<file path="src/rtl/sparse_pkg.sv">
// rtl/sparse_pkg.sv - shared sizes, COO entry / product job types and FSM states
//
// Purpose: single home for the sparse_mm geometry (M, N, K, value width, list
//          capacity) and the types that cross the scheduler boundary.
// Contents:
//   entry_t        COO entry {row, col, val}
//   job_t          product job {row i, col k, a_val, b_val}
//   sched_state_e  scheduler FSM states
package sparse_pkg;

  localparam int DATA_SIZE     = 16;
  localparam int M             = 4;
  localparam int N             = 4;
  localparam int K             = 4;
  localparam int MAX_LIST_SIZE = 30;

  localparam int MAX_DIM = (M > N) ? ((M > K) ? M : K) : ((N > K) ? N : K);
  localparam int COORD_W = (MAX_DIM > 1) ? $clog2(MAX_DIM) : 1;

  // a_count/b_count must be able to express MAX_LIST_SIZE+1 so the clamp can act
  localparam int CNT_W   = $clog2(MAX_LIST_SIZE + 1);
  localparam int IDX_W   = (MAX_LIST_SIZE > 1) ? $clog2(MAX_LIST_SIZE) : 1;
  localparam int JCNT_W  = $clog2(MAX_LIST_SIZE * MAX_LIST_SIZE + 1);

  typedef struct packed {
    logic [COORD_W-1:0]   row;
    logic [COORD_W-1:0]   col;
    logic [DATA_SIZE-1:0] val;
  } entry_t;

  typedef struct packed {
    logic [COORD_W-1:0]   row;
    logic [COORD_W-1:0]   col;
    logic [DATA_SIZE-1:0] a_val;
    logic [DATA_SIZE-1:0] b_val;
  } job_t;

  typedef enum logic [1:0] {
    S_IDLE = 2'd0,
    S_SCAN = 2'd1,
    S_EMIT = 2'd2,
    S_DONE = 2'd3
  } sched_state_e;

endpackage

</file>
<file path="src/rtl/sparse_mm_scheduler.sv">
// rtl/sparse_mm_scheduler.sv - COO pair walker emitting product jobs to the MAC array
//
// Purpose: on start, walks every (A entry, B entry) pair once, one compare per
//          cycle, and emits a job for each pair whose inner index matches.
// Ports:
//   clk, rst_n          clock, synchronous active-low reset
//   start               begin a scan (only honoured in IDLE)
//   a_list, b_list      COO entry arrays, held stable while busy
//   a_count, b_count    valid entries per list (clamped to MAX_LIST_SIZE)
//   job_valid/job_ready product job stream handshake, job is the payload
//   busy                scan in progress
//   done                one-cycle pulse at scan end
//   job_count           jobs accepted in the current/last scan
module sparse_mm_scheduler
  import sparse_pkg::*;
(
  input  logic              clk,
  input  logic              rst_n,
  input  logic              start,
  input  entry_t            a_list [MAX_LIST_SIZE],
  input  entry_t            b_list [MAX_LIST_SIZE],
  input  logic [CNT_W-1:0]  a_count,
  input  logic [CNT_W-1:0]  b_count,
  output logic              job_valid,
  input  logic              job_ready,
  output job_t              job,
  output logic              busy,
  output logic              done,
  output logic [JCNT_W-1:0] job_count
);

  localparam logic [CNT_W-1:0]  CNT_MAX  = CNT_W'(MAX_LIST_SIZE);
  localparam logic [CNT_W-1:0]  CNT_ONE  = CNT_W'(1);
  localparam logic [IDX_W-1:0]  IDX_ONE  = IDX_W'(1);
  localparam logic [JCNT_W-1:0] JCNT_ONE = JCNT_W'(1);

  sched_state_e      state_q, state_d;
  logic [CNT_W-1:0]  a_cnt_q, a_cnt_d;
  logic [CNT_W-1:0]  b_cnt_q, b_cnt_d;
  logic [IDX_W-1:0]  ai_q, ai_d;
  logic [IDX_W-1:0]  bi_q, bi_d;
  job_t              job_q, job_d;
  logic              job_valid_q, job_valid_d;
  logic              busy_q, busy_d;
  logic              done_q, done_d;
  logic [JCNT_W-1:0] job_count_q, job_count_d;

  entry_t           a_cur, b_cur;
  logic             is_match;
  logic             b_at_end, last_pair;
  logic [IDX_W-1:0] ai_nxt, bi_nxt;
  logic [CNT_W-1:0] a_clamp, b_clamp;

  assign a_cur    = a_list[ai_q];
  assign b_cur    = b_list[bi_q];
  assign is_match = (a_cur.col == b_cur.row);

  assign b_at_end  = (CNT_W'(bi_q) == (b_cnt_q - CNT_ONE));
  assign last_pair = b_at_end && (CNT_W'(ai_q) == (a_cnt_q - CNT_ONE));

  // Row-major walk over the pair space: B index is the fast one
  always_comb begin
    ai_nxt = ai_q;
    bi_nxt = bi_q + IDX_ONE;
    if (b_at_end) begin
      ai_nxt = ai_q + IDX_ONE;
      bi_nxt = '0;
    end
  end

  assign a_clamp = (a_count > CNT_MAX) ? CNT_MAX : a_count;
  assign b_clamp = (b_count > CNT_MAX) ? CNT_MAX : b_count;

  always_comb begin
    state_d     = state_q;
    a_cnt_d     = a_cnt_q;
    b_cnt_d     = b_cnt_q;
    ai_d        = ai_q;
    bi_d        = bi_q;
    job_d       = job_q;
    job_valid_d = job_valid_q;
    busy_d      = busy_q;
    done_d      = 1'b0;
    job_count_d = job_count_q;

    case (state_q)
      S_IDLE: begin
        if (start) begin
          a_cnt_d     = a_clamp;
          b_cnt_d     = b_clamp;
          ai_d        = '0;
          bi_d        = '0;
          job_count_d = '0;
          busy_d      = 1'b1;
          state_d     = ((a_clamp == '0) || (b_clamp == '0)) ? S_DONE : S_SCAN;
        end
      end

      S_SCAN: begin
        if (is_match) begin
          job_d       = '{row: a_cur.row, col: b_cur.col, a_val: a_cur.val, b_val: b_cur.val};
          job_valid_d = 1'b1;
          state_d     = S_EMIT;
        end else if (last_pair) begin
          // indices stay put on the final pair so the list muxes never go out of range
          state_d = S_DONE;
        end else begin
          ai_d = ai_nxt;
          bi_d = bi_nxt;
        end
      end

      S_EMIT: begin
        if (job_valid_q && job_ready) begin
          job_valid_d = 1'b0;
          job_count_d = job_count_q + JCNT_ONE;
          if (last_pair) begin
            state_d = S_DONE;
          end else begin
            ai_d    = ai_nxt;
            bi_d    = bi_nxt;
            state_d = S_SCAN;
          end
        end
      end

      S_DONE: begin
        done_d  = 1'b1;
        busy_d  = 1'b0;
        state_d = S_IDLE;
      end

      default: state_d = S_IDLE;
    endcase
  end

  always_ff @(posedge clk) begin
    if (!rst_n) begin
      state_q     <= S_IDLE;
      a_cnt_q     <= '0;
      b_cnt_q     <= '0;
      ai_q        <= '0;
      bi_q        <= '0;
      job_q       <= '0;
      job_valid_q <= 1'b0;
      busy_q      <= 1'b0;
      done_q      <= 1'b0;
      job_count_q <= '0;
    end else begin
      state_q     <= state_d;
      a_cnt_q     <= a_cnt_d;
      b_cnt_q     <= b_cnt_d;
      ai_q        <= ai_d;
      bi_q        <= bi_d;
      job_q       <= job_d;
      job_valid_q <= job_valid_d;
      busy_q      <= busy_d;
      done_q      <= done_d;
      job_count_q <= job_count_d;
    end
  end

  assign job_valid = job_valid_q;
  assign job       = job_q;
  assign busy      = busy_q;
  assign done      = done_q;
  assign job_count = job_count_q;

endmodule

</file>
<file path="config.mk">
export PLATFORM = ihp-sg13g2
export DESIGN_NAME = sparse_mm_scheduler
export DESIGN_NICKNAME = d
export VERILOG_FILES = /design/src/rtl/sparse_pkg.sv /design/src/rtl/sparse_mm_scheduler.sv
export SDC_FILE = /design/constraint.sdc
export NUM_CORES = 1
export LEC_CHECK = 0
export ABC_AREA = 1
export BUFFER_PORTS_ARGS = -buffer_cell sg13g2_buf_4
export CORE_AREA = 18 18 409 412
export DETAILED_ROUTE_END_ITERATION = 12
export DIE_AREA = 0 0 427 430
export GPL_ROUTABILITY_DRIVEN = 0
export SLEW_MARGIN = 20
export SYNTH_ARGS = -nofsm -noshare
export SYNTH_HDL_FRONTEND = slang
export SYNTH_SLANG_ARGS = --single-unit
</file>
<file path="constraint.sdc">
create_clock -name clk -period 2.98 [get_ports clk]
set_input_delay 0.298 -clock clk [delete_from_list [all_inputs] [get_ports clk]]
set_output_delay 0.298 -clock clk [all_outputs]
set_load 0.05 [all_outputs]
</file>
Yosys cells after proc, flatten, opt, wreduce, memory -nomap -nowiden. Index checks and enable logic that the tools add are counted.

Register bits after elaboration: 71. Input port bits: 1214. Logic and storage cells: 87.

Reduce and logical (&&, ||, !) cells: 17. Mux-type cells: 35. Bitwise operators: 2. Eq/ne operators: 11. $add $sub $neg: 5. $lt $le $gt $ge: 4.

Operators by type and width (number): binary-select mux 20 bit (select 5 bit) (2); two-way mux 20 bit (4); two-way mux 5 bit (11); case mux 5 bit (3 select lines) (2); two-way mux 10 bit (2); case mux 10 bit (2 select lines) (1); greater-or-equal comparator 6 bit (second input constant) (2); two-way mux 2 bit (6); NOT 5 -> 6 bit (2); adder 10 x 1 -> 10 bit (second input constant) (1); adder 5 x 1 -> 5 bit (second input constant) (2); equality test 5 bit (2); > comparator 5 bit (second input constant) (2); logical NOT 5 bit (2); subtractor 5 x 1 -> 5 bit (second input constant) (2); AND reduction 3 bit (3); != test 2 bit (second input constant) (4); case mux 2 bit (4 select lines) (1); AND reduction 2 bit (3); nonzero test 2 bit (3); equality test 2 bit (second input constant) (2); two-way mux 1 bit (4); case mux 1 bit (2 select lines) (2); AND reduction 4 bit (1); 7 further kinds (8).

Longest topological paths before layout. Gate-level depths: netlist of the first run.

Depth in word-level cells: 7. Depth in mapped cells: 21. Depth with buffers taken out: 18.

Worst setup path after synthesis of the first run. Ideal clock, no wire load.

Path kind: flip-flop to flip-flop. Start point: reg job_valid_q, in the netlist job_valid. End point: reg job_count_q[9], in the netlist job_count[9]. Required time: 2.854 ns. Period minus slack after synthesis: 1.570 ns. Arrival time: 1.444 ns. Cell stages (with the launch flop): 17. Library setup time: 0.126 ns. Setup slack: 1.410 ns. Buffers on the path: 1. Path through: dfrbpq_1 -> a21oi_2 -> a21oi_2 -> and2_1 -> buf_8 -> nand2_2 -> nor3_2 -> nand2_2 -> inv_4 -> nand2_2 -> nor2b_2 -> nand2_2 -> nor2b_2 -> nand2_2 -> inv_2 -> nor2_2 -> nor3_2.

Word-level cells in the longest chain between the ends: 3.

Ends and longest elaborated chain: from (decl) (RTL line sparse_mm_scheduler.sv:43) `logic job_valid_q, job_valid_d;`; from (signal assigned) (RTL line sparse_mm_scheduler.sv:156) `job_valid_q <= job_valid_d;`; logical AND 1 bit (RTL line sparse_mm_scheduler.sv:114) `if (job_valid_q && job_ready) begin`; != test 2 bit (no source line); AND reduction 3 bit (no source line); to (signal assigned) (RTL line sparse_mm_scheduler.sv:159) `job_count_q <= job_count_d;`; to (decl) (RTL line sparse_mm_scheduler.sv:46) `logic [JCNT_W-1:0] job_count_q, job_count_d;`.

Every way passes these cells. A chain may end at the register's enable or synchronous reset.

Final worst setup path of the first run.
Start point: reg ai_q[0]. End point: reg job_q, in the netlist job[23].

Word-level cells in the longest chain between the ends: 6.

Ends and longest elaborated chain: from (decl) (RTL line sparse_mm_scheduler.sv:40) `logic [IDX_W-1:0] ai_q, ai_d;`; from (signal assigned) (RTL line sparse_mm_scheduler.sv:153) `ai_q <= ai_d;`; NOT 5 -> 6 bit (implied by the code) * (RTL line sparse_mm_scheduler.sv:54) `assign a_cur = a_list[ai_q];`; binary-select mux 20 bit (select 5 bit) * (RTL line sparse_mm_scheduler.sv:54); two-way mux 20 bit (implied by the code) * (2 in series) (RTL line sparse_mm_scheduler.sv:54); equality test 2 bit (RTL line sparse_mm_scheduler.sv:56) `assign is_match = (a_cur.col == b_cur.row);`; AND reduction 2 bit (no source line); to (signal assigned) (RTL line sparse_mm_scheduler.sv:155) `job_q <= job_d;`; to (decl) (RTL line sparse_mm_scheduler.sv:42) `job_t job_q, job_d;`.

Mark *: on every way between the ends. The rest lies on a longest branch, timed or not. The select of a mux whose other input is x is not followed.

==> results of run 1 <==
synthesized netlist by cell type (all sizes together):
master and number:
and3 13, tiehi 1, nor2 151, buf 263, nand2 236, a22oi 92
nand3 330, dfrbpq 71, nor2b 29, nor3 71, inv 229, nand4 43
and2 20, o21ai 292, xnor2 12, nand3b 18, nor4 4, a21oi 362
mux2 22, nand2b 463, a221oi 18, a21o 52, xor2 1
critical path, stage by stage, from the launching register on:
cell and delay (ns):
dfrbpq_1 0.23, buf_1 0.19, buf_1 0.19, buf_1 0.21, a21oi_1 0.07, nand2_1 0.04
nand2_1 0.09, nand2_1 0.06, nand2_1 0.05, nand3_1 0.04, nand2_1 0.20, inv_1 0.06
nand2_1 0.06, nand2_1 0.07, nand2_2 0.08, nor2b_2 0.22, buf_1 0.19, buf_1 0.18
o21ai_1 0.09, a21oi_1 0.08
through the flow:
step / worst slack (ns) / cells
finish: 0.4313 / 4268
global route: 0.02881 / 4268
CTS: 0.2404 / 4267
detailed placement: 0.2484 / 4241
global placement: 0.2594 / 4241
floorplan: 1.410 / 2863
routing by layer:
metal	GRT usage (%)	vias to the layer above	share of wire (%)
Metal4	0.6290	24	6.4
Metal5	0.1266	-	0.31
Metal2	35.38	12960	52
Metal3	19.84	1424	41
Metal1	-	12360	-
logic make-up (layout without fill, tap and decap cells):
| group | count (synthesis) | after routing |
|---|---|---|
| AO/OA/AOI/OAI | 816 | 816 |
| flip-flops | 71 | 71 |
| other | 1 | 71 |
| XOR/XNOR | 13 | 13 |
| multiplexers | 22 | 22 |
| buffers and inverters | 492 | 1897 |
| AND/OR/NAND/NOR | 1378 | 1378 |
path summary, 6_finish.rpt:
| path | from | to | slack, ns | cells past startpoint |
|---|---|---|---|---|
| min reg2reg | job_count[1] | job_count[1] | 0.31 | 2 |
| max | ai_q[0] | job[23] | 0.43 | 19 |
| max reg2reg | ai_q[0] | job[23] | 0.43 | 19 |
| min | rst_n | job_count[0] | 0.24 | 3 |
layout make-up:
class	instances	area, µm²
clock buffers	17	771.1
flip-flops and latches	71	3478
repair buffers	1642	21120
tie cells	71	515.3
fillers	10590	104300
multi-input cells	2229	20560
inverters	229	1306
clock inverters	9	48.99
registers in the layout (all words and copies together), names as in the netlist, 2 cells and up:
name and count:
a_cnt_q 5, ai_q 5, b_cnt_q 5, bi_q 5, job 36, job_count 10, state_q 2
timing repair:
action,in CTS,in global routing
hold buffers,0,0
setup buffers,0,1
gates resized for setup,0,0
setup endpoints to repair,0,4
hold endpoints to repair,0,0
power breakdown:
part / switching, mW / internal [mW]
Clock: 0.405 / 0.832
Sequential: 0.140 / 1.57
Combinational: 5.15 / 2.99
Total: 5.70 / 5.39
==> impl_metrics.toml, run 1 <==
[global_route]
grt_usage_pct = 13.58
grt_pass1_wl_um = 258600
overflow = 0
grt_start_max_net_pins = 17
antenna_found_initial = 3
grt_pass1_vias = 25640

[status]
violations = "fanout limit"
status = "finished, violations left"

[setup_path]
endpoint_kind = "flop"
startpoint_type = "flop"
critPathMaxFanout = 8
crit_type = "flop to flop"
required_ns = 3.08
critPathArrivalTime_ns = 2.65

[clock_tree]
cts.clk_slew.worst_paths_ns = 0.02
clkSinkCount = 71
cts_tree = "built"
cts-buffers-inserted = 17
root_buffer = "buf_16"
cts_buffer_depth = 2
clkLatencyLatePin_ns = 0.23
cts_max_level = 4

[detailed_routing]
wl_per_cell_um = 47.15
wl_metal3_um = 82120
totalWireLength_um = 201200
via_per_inst = 6.273
metal4_wirelength_um = 12980
ant_nets = 0
drt-pass1-iter-count = 5
vias = 26770
metal2_length_um = 105500
drt-initial-drc-count = 2423
drc_errors = 0

[floorplan]
ioPinCount = 1263
tap_cells = 0
die_area_um2 = 183600
core_um2 = 152100
fp.dieH_um = 430
rows = 103
die_w_um = 427
start_util_pct = 18.46

[sta]
hold_viol = 0
holdWs_ns = 0.2449
rsz0062_at_grt = "false"
maxSlewViolCount = 0
skew_ns = 0.002534
fin_crit_ns = 2.549
max_slew_margin_pct = 80.19
finalCritPeriodShare_pct = 85.53
setup_viol = 0
worst_pin_slew_ns = 0.4966
drv_fanout = 1
fin_tns_setup_ns = 0
fmax_mhz = 392.4

[place]
place_area_um2 = 46960
hpwl_um = 184200
port_buffers = 1262

[power_and_ir_drop]
ir_worst_vdd_mv = 12.87
pwr_density_cell_nw_per_um2 = 232.0
power.leakage_nw = 6841
finalPower_mw = 11.09

[synthesis]
syn_area_um2 = 28090
ys_ff_latch = 71
synthMuxAreaShare_pct = 1.421
synth_comb_area_leader = "simple AND/OR/NAND/NOR gates"
yosys.area.top_type_share_pct = 14.92
synth.area.top_cells = "nand2b_1, dfrbpq_1, a21oi_1"
avgSynthCellArea_um2 = 10.06
synth_simple_gate_area_share_pct = 43.10
seq_area_frac_synth_pct = 12.38
synth_xor_area_share_pct = 0.6719
syn-instance-count = 2793
yosysUniqueCellTypes = 36
yosysWarnings = 1
yosys.area.top_type = "nand2b_1"
synth_compound_area_share_pct = 28.00

[layout]
final_common_cell = "buf_4"
finalNetCount = 5475
diodes = 0
syn_to_final_growth_pct = 70.18
final_area_um2 = 47800
layout_common_cells = "buf_4, nand2b_1, buf_1"
final_util_pct = 31.42
drive_gt1_share_pct = 31.16

[hold_path]
min_path_type = "input pin to flop"

[flow_run]
cap_viol_max_count = 0
No activity file was read; power rests on OpenSTA's default activity.
==> inputs of run 2 (changes only) <==
==> constraint.sdc (replaced) <==
create_clock -name clk -period 2.98 [get_ports clk]
set_input_delay 0.596 -clock clk [delete_from_list [all_inputs] [get_ports clk]]
set_output_delay 0.596 -clock clk [all_outputs]
set_load 0.05 [all_outputs]
==> run 2 against run 1 <==
The run still ends with fanout limit unresolved. Sequential power is essentially flat. Highest routed layer unchanged. Global-route usage fell by 0.16 points. Via count shrank 1.4%. Largest power group unchanged. Critical path type unchanged. Combinational power decreased by 2%.
==> impl_metrics.toml, run 2 (synthesis results as in run 1) <==
[detailed_routing]
drt-pass1-iter-count = 5
drt-initial-drc-count = 2511
ant_nets = 0
wl_per_cell_um = 46.68
totalWireLength_um = 199200
vias = 26400
via_per_inst = 6.188
drc_errors = 0

[power_and_ir_drop]
intPower_mw = 5.357
combinationalPowerShare_pct = 73.0
seqPwrFrac_pct = 15.7
switching_power_mw = 5.592
pwr_density_cell_nw_per_um2 = 229.2
power.leakage_nw = 6829
ir_worst_vdd_mv = 11.57
finalPower_mw = 10.96
power_frac_clock_pct = 11.3
swShare_pct = 51.04

[global_route]
grt_pass1_vias = 25400
overflow = 0
grt_pass1_wl_um = 255800
antenna_found_initial = 3
grt_usage_pct = 13.42
grt_start_max_net_pins = 17

[sta]
worst_pin_slew_ns = 0.5029
finalCritPeriodShare_pct = 87.62
setup_viol = 0
maxSlewViolCount = 0
holdWs_ns = 0.3083
drv_fanout = 1
fmax_mhz = 383.0
max_slew_margin_pct = 79.94
rsz0062_at_grt = "false"
hold_viol = 0
fin_tns_setup_ns = 0
skew_ns = 0.008193
fin_crit_ns = 2.611

[layout]
final_util_pct = 31.42
layout_common_cells = "buf_4, nand2b_1, buf_1"
syn_to_final_growth_pct = 70.14
largest_reg_flops = 36
multi_input_area_um2 = 20560
finalNetCount = 5474
final-seq-area_um2 = 3478
fillers = 10670
final_common_cell = "buf_4"
drive_gt1_share_pct = 31.24
final_area_um2 = 47790
diodes = 0

[floorplan]
ioPinCount = 1263
tap_cells = 0
core_um2 = 152100
fp.dieH_um = 430
start_util_pct = 18.46
rows = 103
die_w_um = 427
die_area_um2 = 183600

[flow_run]
cap_viol_max_count = 0

[clock_tree]
clkLatencyLatePin_ns = 0.23
cts_hold_buf = 0
cts_tree = "built"
cts-buffers-inserted = 17
cts_max_level = 4
root_buffer = "buf_16"
ctsResizeCount = 0
cts_buffer_depth = 2
cts_setup_buffers = 0
clkSinkCount = 71
cts.clk_slew.worst_paths_ns = 0.03

[status]
violations = "fanout limit"
status = "finished, violations left"

[setup_path]
reg2reg_slack_ns = 0.37
endpoint_kind = "flop"
startpoint_type = "flop"
crit_type = "flop to flop"
critPathArrivalTime_ns = 2.71
required_ns = 3.08
critPathMaxFanout = 8

[place]
hpwl_um = 182200
port_buffers = 1262
place_area_um2 = 46970

[hold_path]
min_path_type = "flop to flop"
[run 2: cell count changes in the layout (fill, tap and decap cells not counted)]
cell	change
buf_1	-4
buf_4	+1
buf_2	+3
buf_8	-1
[run 2: layer usage]
metal | vias to the layer above | wire (µm) | global-route usage (%) | share of wire [%]
Metal1 | 12360 | - | - | -
Metal2 | 12680 | 104700 | 35.01 | 53
Metal3 | 1321 | 80160 | 19.38 | 40
Metal4 | 44 | 13400 | 0.8000 | 6.7
Metal5 | - | 950 | 0.1780 | 0.48
[run 2: critical path, cell delays in order (launching register included)]
cell and delay [ns]:
dfrbpq_1 0.26, buf_1 0.21, buf_1 0.20, buf_1 0.19, nor2_1 0.07, nand3b_1 0.10
nand2_1 0.05, nand2_1 0.06, nand2_1 0.04, nand3_1 0.14, nand2_1 0.16, nand3_1 0.10
nand2_1 0.07, nand2_2 0.08, nor2b_2 0.21, buf_8 0.15, buf_2 0.08, buf_1 0.15
buf_1 0.12, a21oi_1 0.06
[run 2: cell type report]
type	count	share of cell area [%]
multi-input cells	2229	43.02
inverters	229	2.733
clock buffers	17	1.614
repair buffers	1641	44.18
tie cells	71	1.078
flip-flops and latches	71	7.278
clock inverters	9	0.1025
[run 2: power by group through the flow]
stage          Clock (mW)  Sequential [mW]  Combinational, mW
3_3_place_gp            0             1.73               7.89
6_report             1.24             1.72               8.00
4_1_cts              1.26             1.72               7.96
3_5_place_dp            0             1.74               7.92
2_1_floorplan           0             1.83               4.54
5_1_grt              1.30             1.74               8.73
[run 2: final timing paths]
path | from | endpoint | depth (start not counted)
worst max-delay path | ai_q[2] | job[8] | 19
worst min register to register | busy | busy | 2
worst max register to register | ai_q[2] | job[8] | 19
worst min-delay path | busy | busy | 2
[run 2: metrics by stage]
step           worst slack (ns)  instances
2_1_floorplan             1.197       2863
5_1_grt                 0.06732       4267
3_3_place_gp             0.4455       4240
4_1_cts                  0.3110       4267
6_report                 0.3690       4267
3_5_place_dp             0.3456       4241
==> inputs of run 3 (changes only) <==
--- a/config.mk
+++ b/config.mk
@@ -7,9 +7,9 @@
 export LEC_CHECK = 0
 export ABC_AREA = 1
 export BUFFER_PORTS_ARGS = -buffer_cell sg13g2_buf_4
-export CORE_AREA = 18 18 409 412
+export CORE_AREA = 18 18 419 422
 export DETAILED_ROUTE_END_ITERATION = 12
-export DIE_AREA = 0 0 427 430
+export DIE_AREA = 0 0 437 440
 export GPL_ROUTABILITY_DRIVEN = 0
 export SLEW_MARGIN = 20
 export SYNTH_ARGS = -nofsm -noshare
==> run 3 against run 2 <==
The run still ends with fanout limit unresolved. Combinational power increased by 0.9%. Design area about the same. Core utilization decreased by 1.6 points. Non-clock buffer count decreased by 8. Die area increased by 4.7%. Clock skew increased by 0.0054 ns. Clock-buffer cell count unchanged. Sequential power about the same. Critical path type unchanged. Largest cell class unchanged. Largest power group unchanged.
==> impl_metrics.toml, run 3 (synthesis results as in run 1) <==
[status]
status = "finished, violations left"
violations = "fanout limit"

[floorplan]
rows = 106
start_util_pct = 17.51
die_w_um = 437
fp.dieH_um = 440
tap_cells = 0
die_area_um2 = 192300
ioPinCount = 1263
core_um2 = 160400

[global_route]
antenna_found_initial = 6
grt_pass1_vias = 25460
grt_start_max_net_pins = 17
overflow = 0
grtUsagemetal4_pct = 0.9464
grt_usage_pct = 13.06
use_metal3_pct = 18.56
metal2_usage_pct = 34.18
top_usage_layer = "Metal2"
grt_pass1_wl_um = 260500

[clock_tree]
cts_setup_buffers = 0
cts_max_level = 4
ctsResizeCount = 0
cts_hold_buf = 0
cts.clk_slew.worst_paths_ns = 0.03
root_buffer = "buf_16"
clkLatencyLatePin_ns = 0.23
cts_buffer_depth = 2
cts_tree = "built"
cts-buffers-inserted = 17
clkSinkCount = 71

[flow_run]
cap_viol_max_count = 0

[setup_path]
startpoint_type = "flop"
critPathMaxFanout = 8
reg2reg_depth = 17
crit_type = "flop to flop"
critPathArrivalTime_ns = 2.70
endpoint_kind = "flop"
required_ns = 3.08

[sta]
rsz0062_at_grt = "false"
fmax_mhz = 383.4
skew_ns = 0.01360
drv_fanout = 1
maxSlewViolCount = 0
finalCritPeriodShare_pct = 87.52
setup_viol = 0
fin_crit_ns = 2.608
holdWs_ns = 0.3047
max_slew_margin_pct = 78.79
fin_tns_setup_ns = 0
hold_viol = 0
worst_pin_slew_ns = 0.5318

[layout]
syn_to_final_growth_pct = 69.98
final_common_cell = "buf_4"
instances_no_fill = 4260
layout_common_cells = "buf_4, nand2b_1, a21oi_1"
fillers = 11360
finalNetCount = 5466
largest_reg_flops = 36
drive_gt1_share_pct = 31.46
multi_input_area_um2 = 20560
final-seq-area_um2 = 3478
final_util_pct = 29.77

[detailed_routing]
drt-initial-drc-count = 2854
drt-pass1-iter-count = 6
ant_nets = 0
wl_per_cell_um = 47.49
drc_errors = 0
vias = 26570
metal2_length_um = 106600
wl_metal3_um = 80770
totalWireLength_um = 202300
metal4_wirelength_um = 14170
via_per_inst = 6.237

[place]
hpwl_um = 184900
dpl.cell_count = 4233
port_buffers = 1262

[hold_path]
hold_depth = 2
min_path_type = "flop to flop"

[power_and_ir_drop]
ir_worst_vdd_mv = 7.029
pwr_density_cell_nw_per_um2 = 231.0
finalPower_mw = 11.03
power.leakage_nw = 7337
[run 3: cell types whose count changed in the layout (fill, tap and decap cells not counted)]
cell and delta:
buf_1 -15, buf_4 -1, antennanp +1, buf_2 +8
[run 3: where the power goes]
part | switching (mW) | internal (mW) | total [mW]
clock network | 0.399 | 0.832 | 1.24
logic | 5.12 | 2.94 | 8.07
registers | 0.158 | 1.57 | 1.73
total | 5.68 | 5.34 | 11.0
[run 3: final timing paths]
| path | start | to | slack [ns] |
|---|---|---|---|
| max | ai_q[2] | job[29] | 0.37 |
| min | busy | busy | 0.30 |
| max reg2reg | ai_q[2] | job[29] | 0.37 |
| min reg2reg | busy | busy | 0.30 |
[run 3: final cells by class]
cell class	instances	share of cell area [%]
tie	71	1.079
antenna	1	0.01140
timing repair buffer	1633	44.11
sequential	71	7.285
clock buffer	17	1.615
inverter	229	2.736
multi-input combinational	2229	43.06
clock inverter	9	0.1026
[run 3: metal layers]
| layer | part of all wire [%] | vias to the layer above |
|---|---|---|
| Metal2 | 53 | 12760 |
| Metal4 | 7.0 | 60 |
| Metal5 | 0.40 | - |
| Metal3 | 40 | 1396 |
| Metal1 | - | 12350 |
[run 3: worst max-delay path, stage by stage, from the launching register on]
cell and delay, ns:
dfrbpq_1 0.26, buf_2 0.16, buf_1 0.16, buf_1 0.30, nand2b_1 0.11, nand2_1 0.06, nand3_1 0.08, nand3_1 0.06
nand3_1 0.25, nand2_1 0.08, nand2_1 0.07, nand2_2 0.05, nand2_2 0.08, nor2b_2 0.20, buf_1 0.22, buf_1 0.19
o21ai_1 0.08, a21oi_1 0.07
[run 3: stage by stage]
step	setup slack (ns)	area, µm²
floorplan	1.197	28600
global placement	0.3121	46920
detailed placement	0.2955	46920
CTS	0.2687	47740
global route	0.02563	47750
finish	0.3720	47750
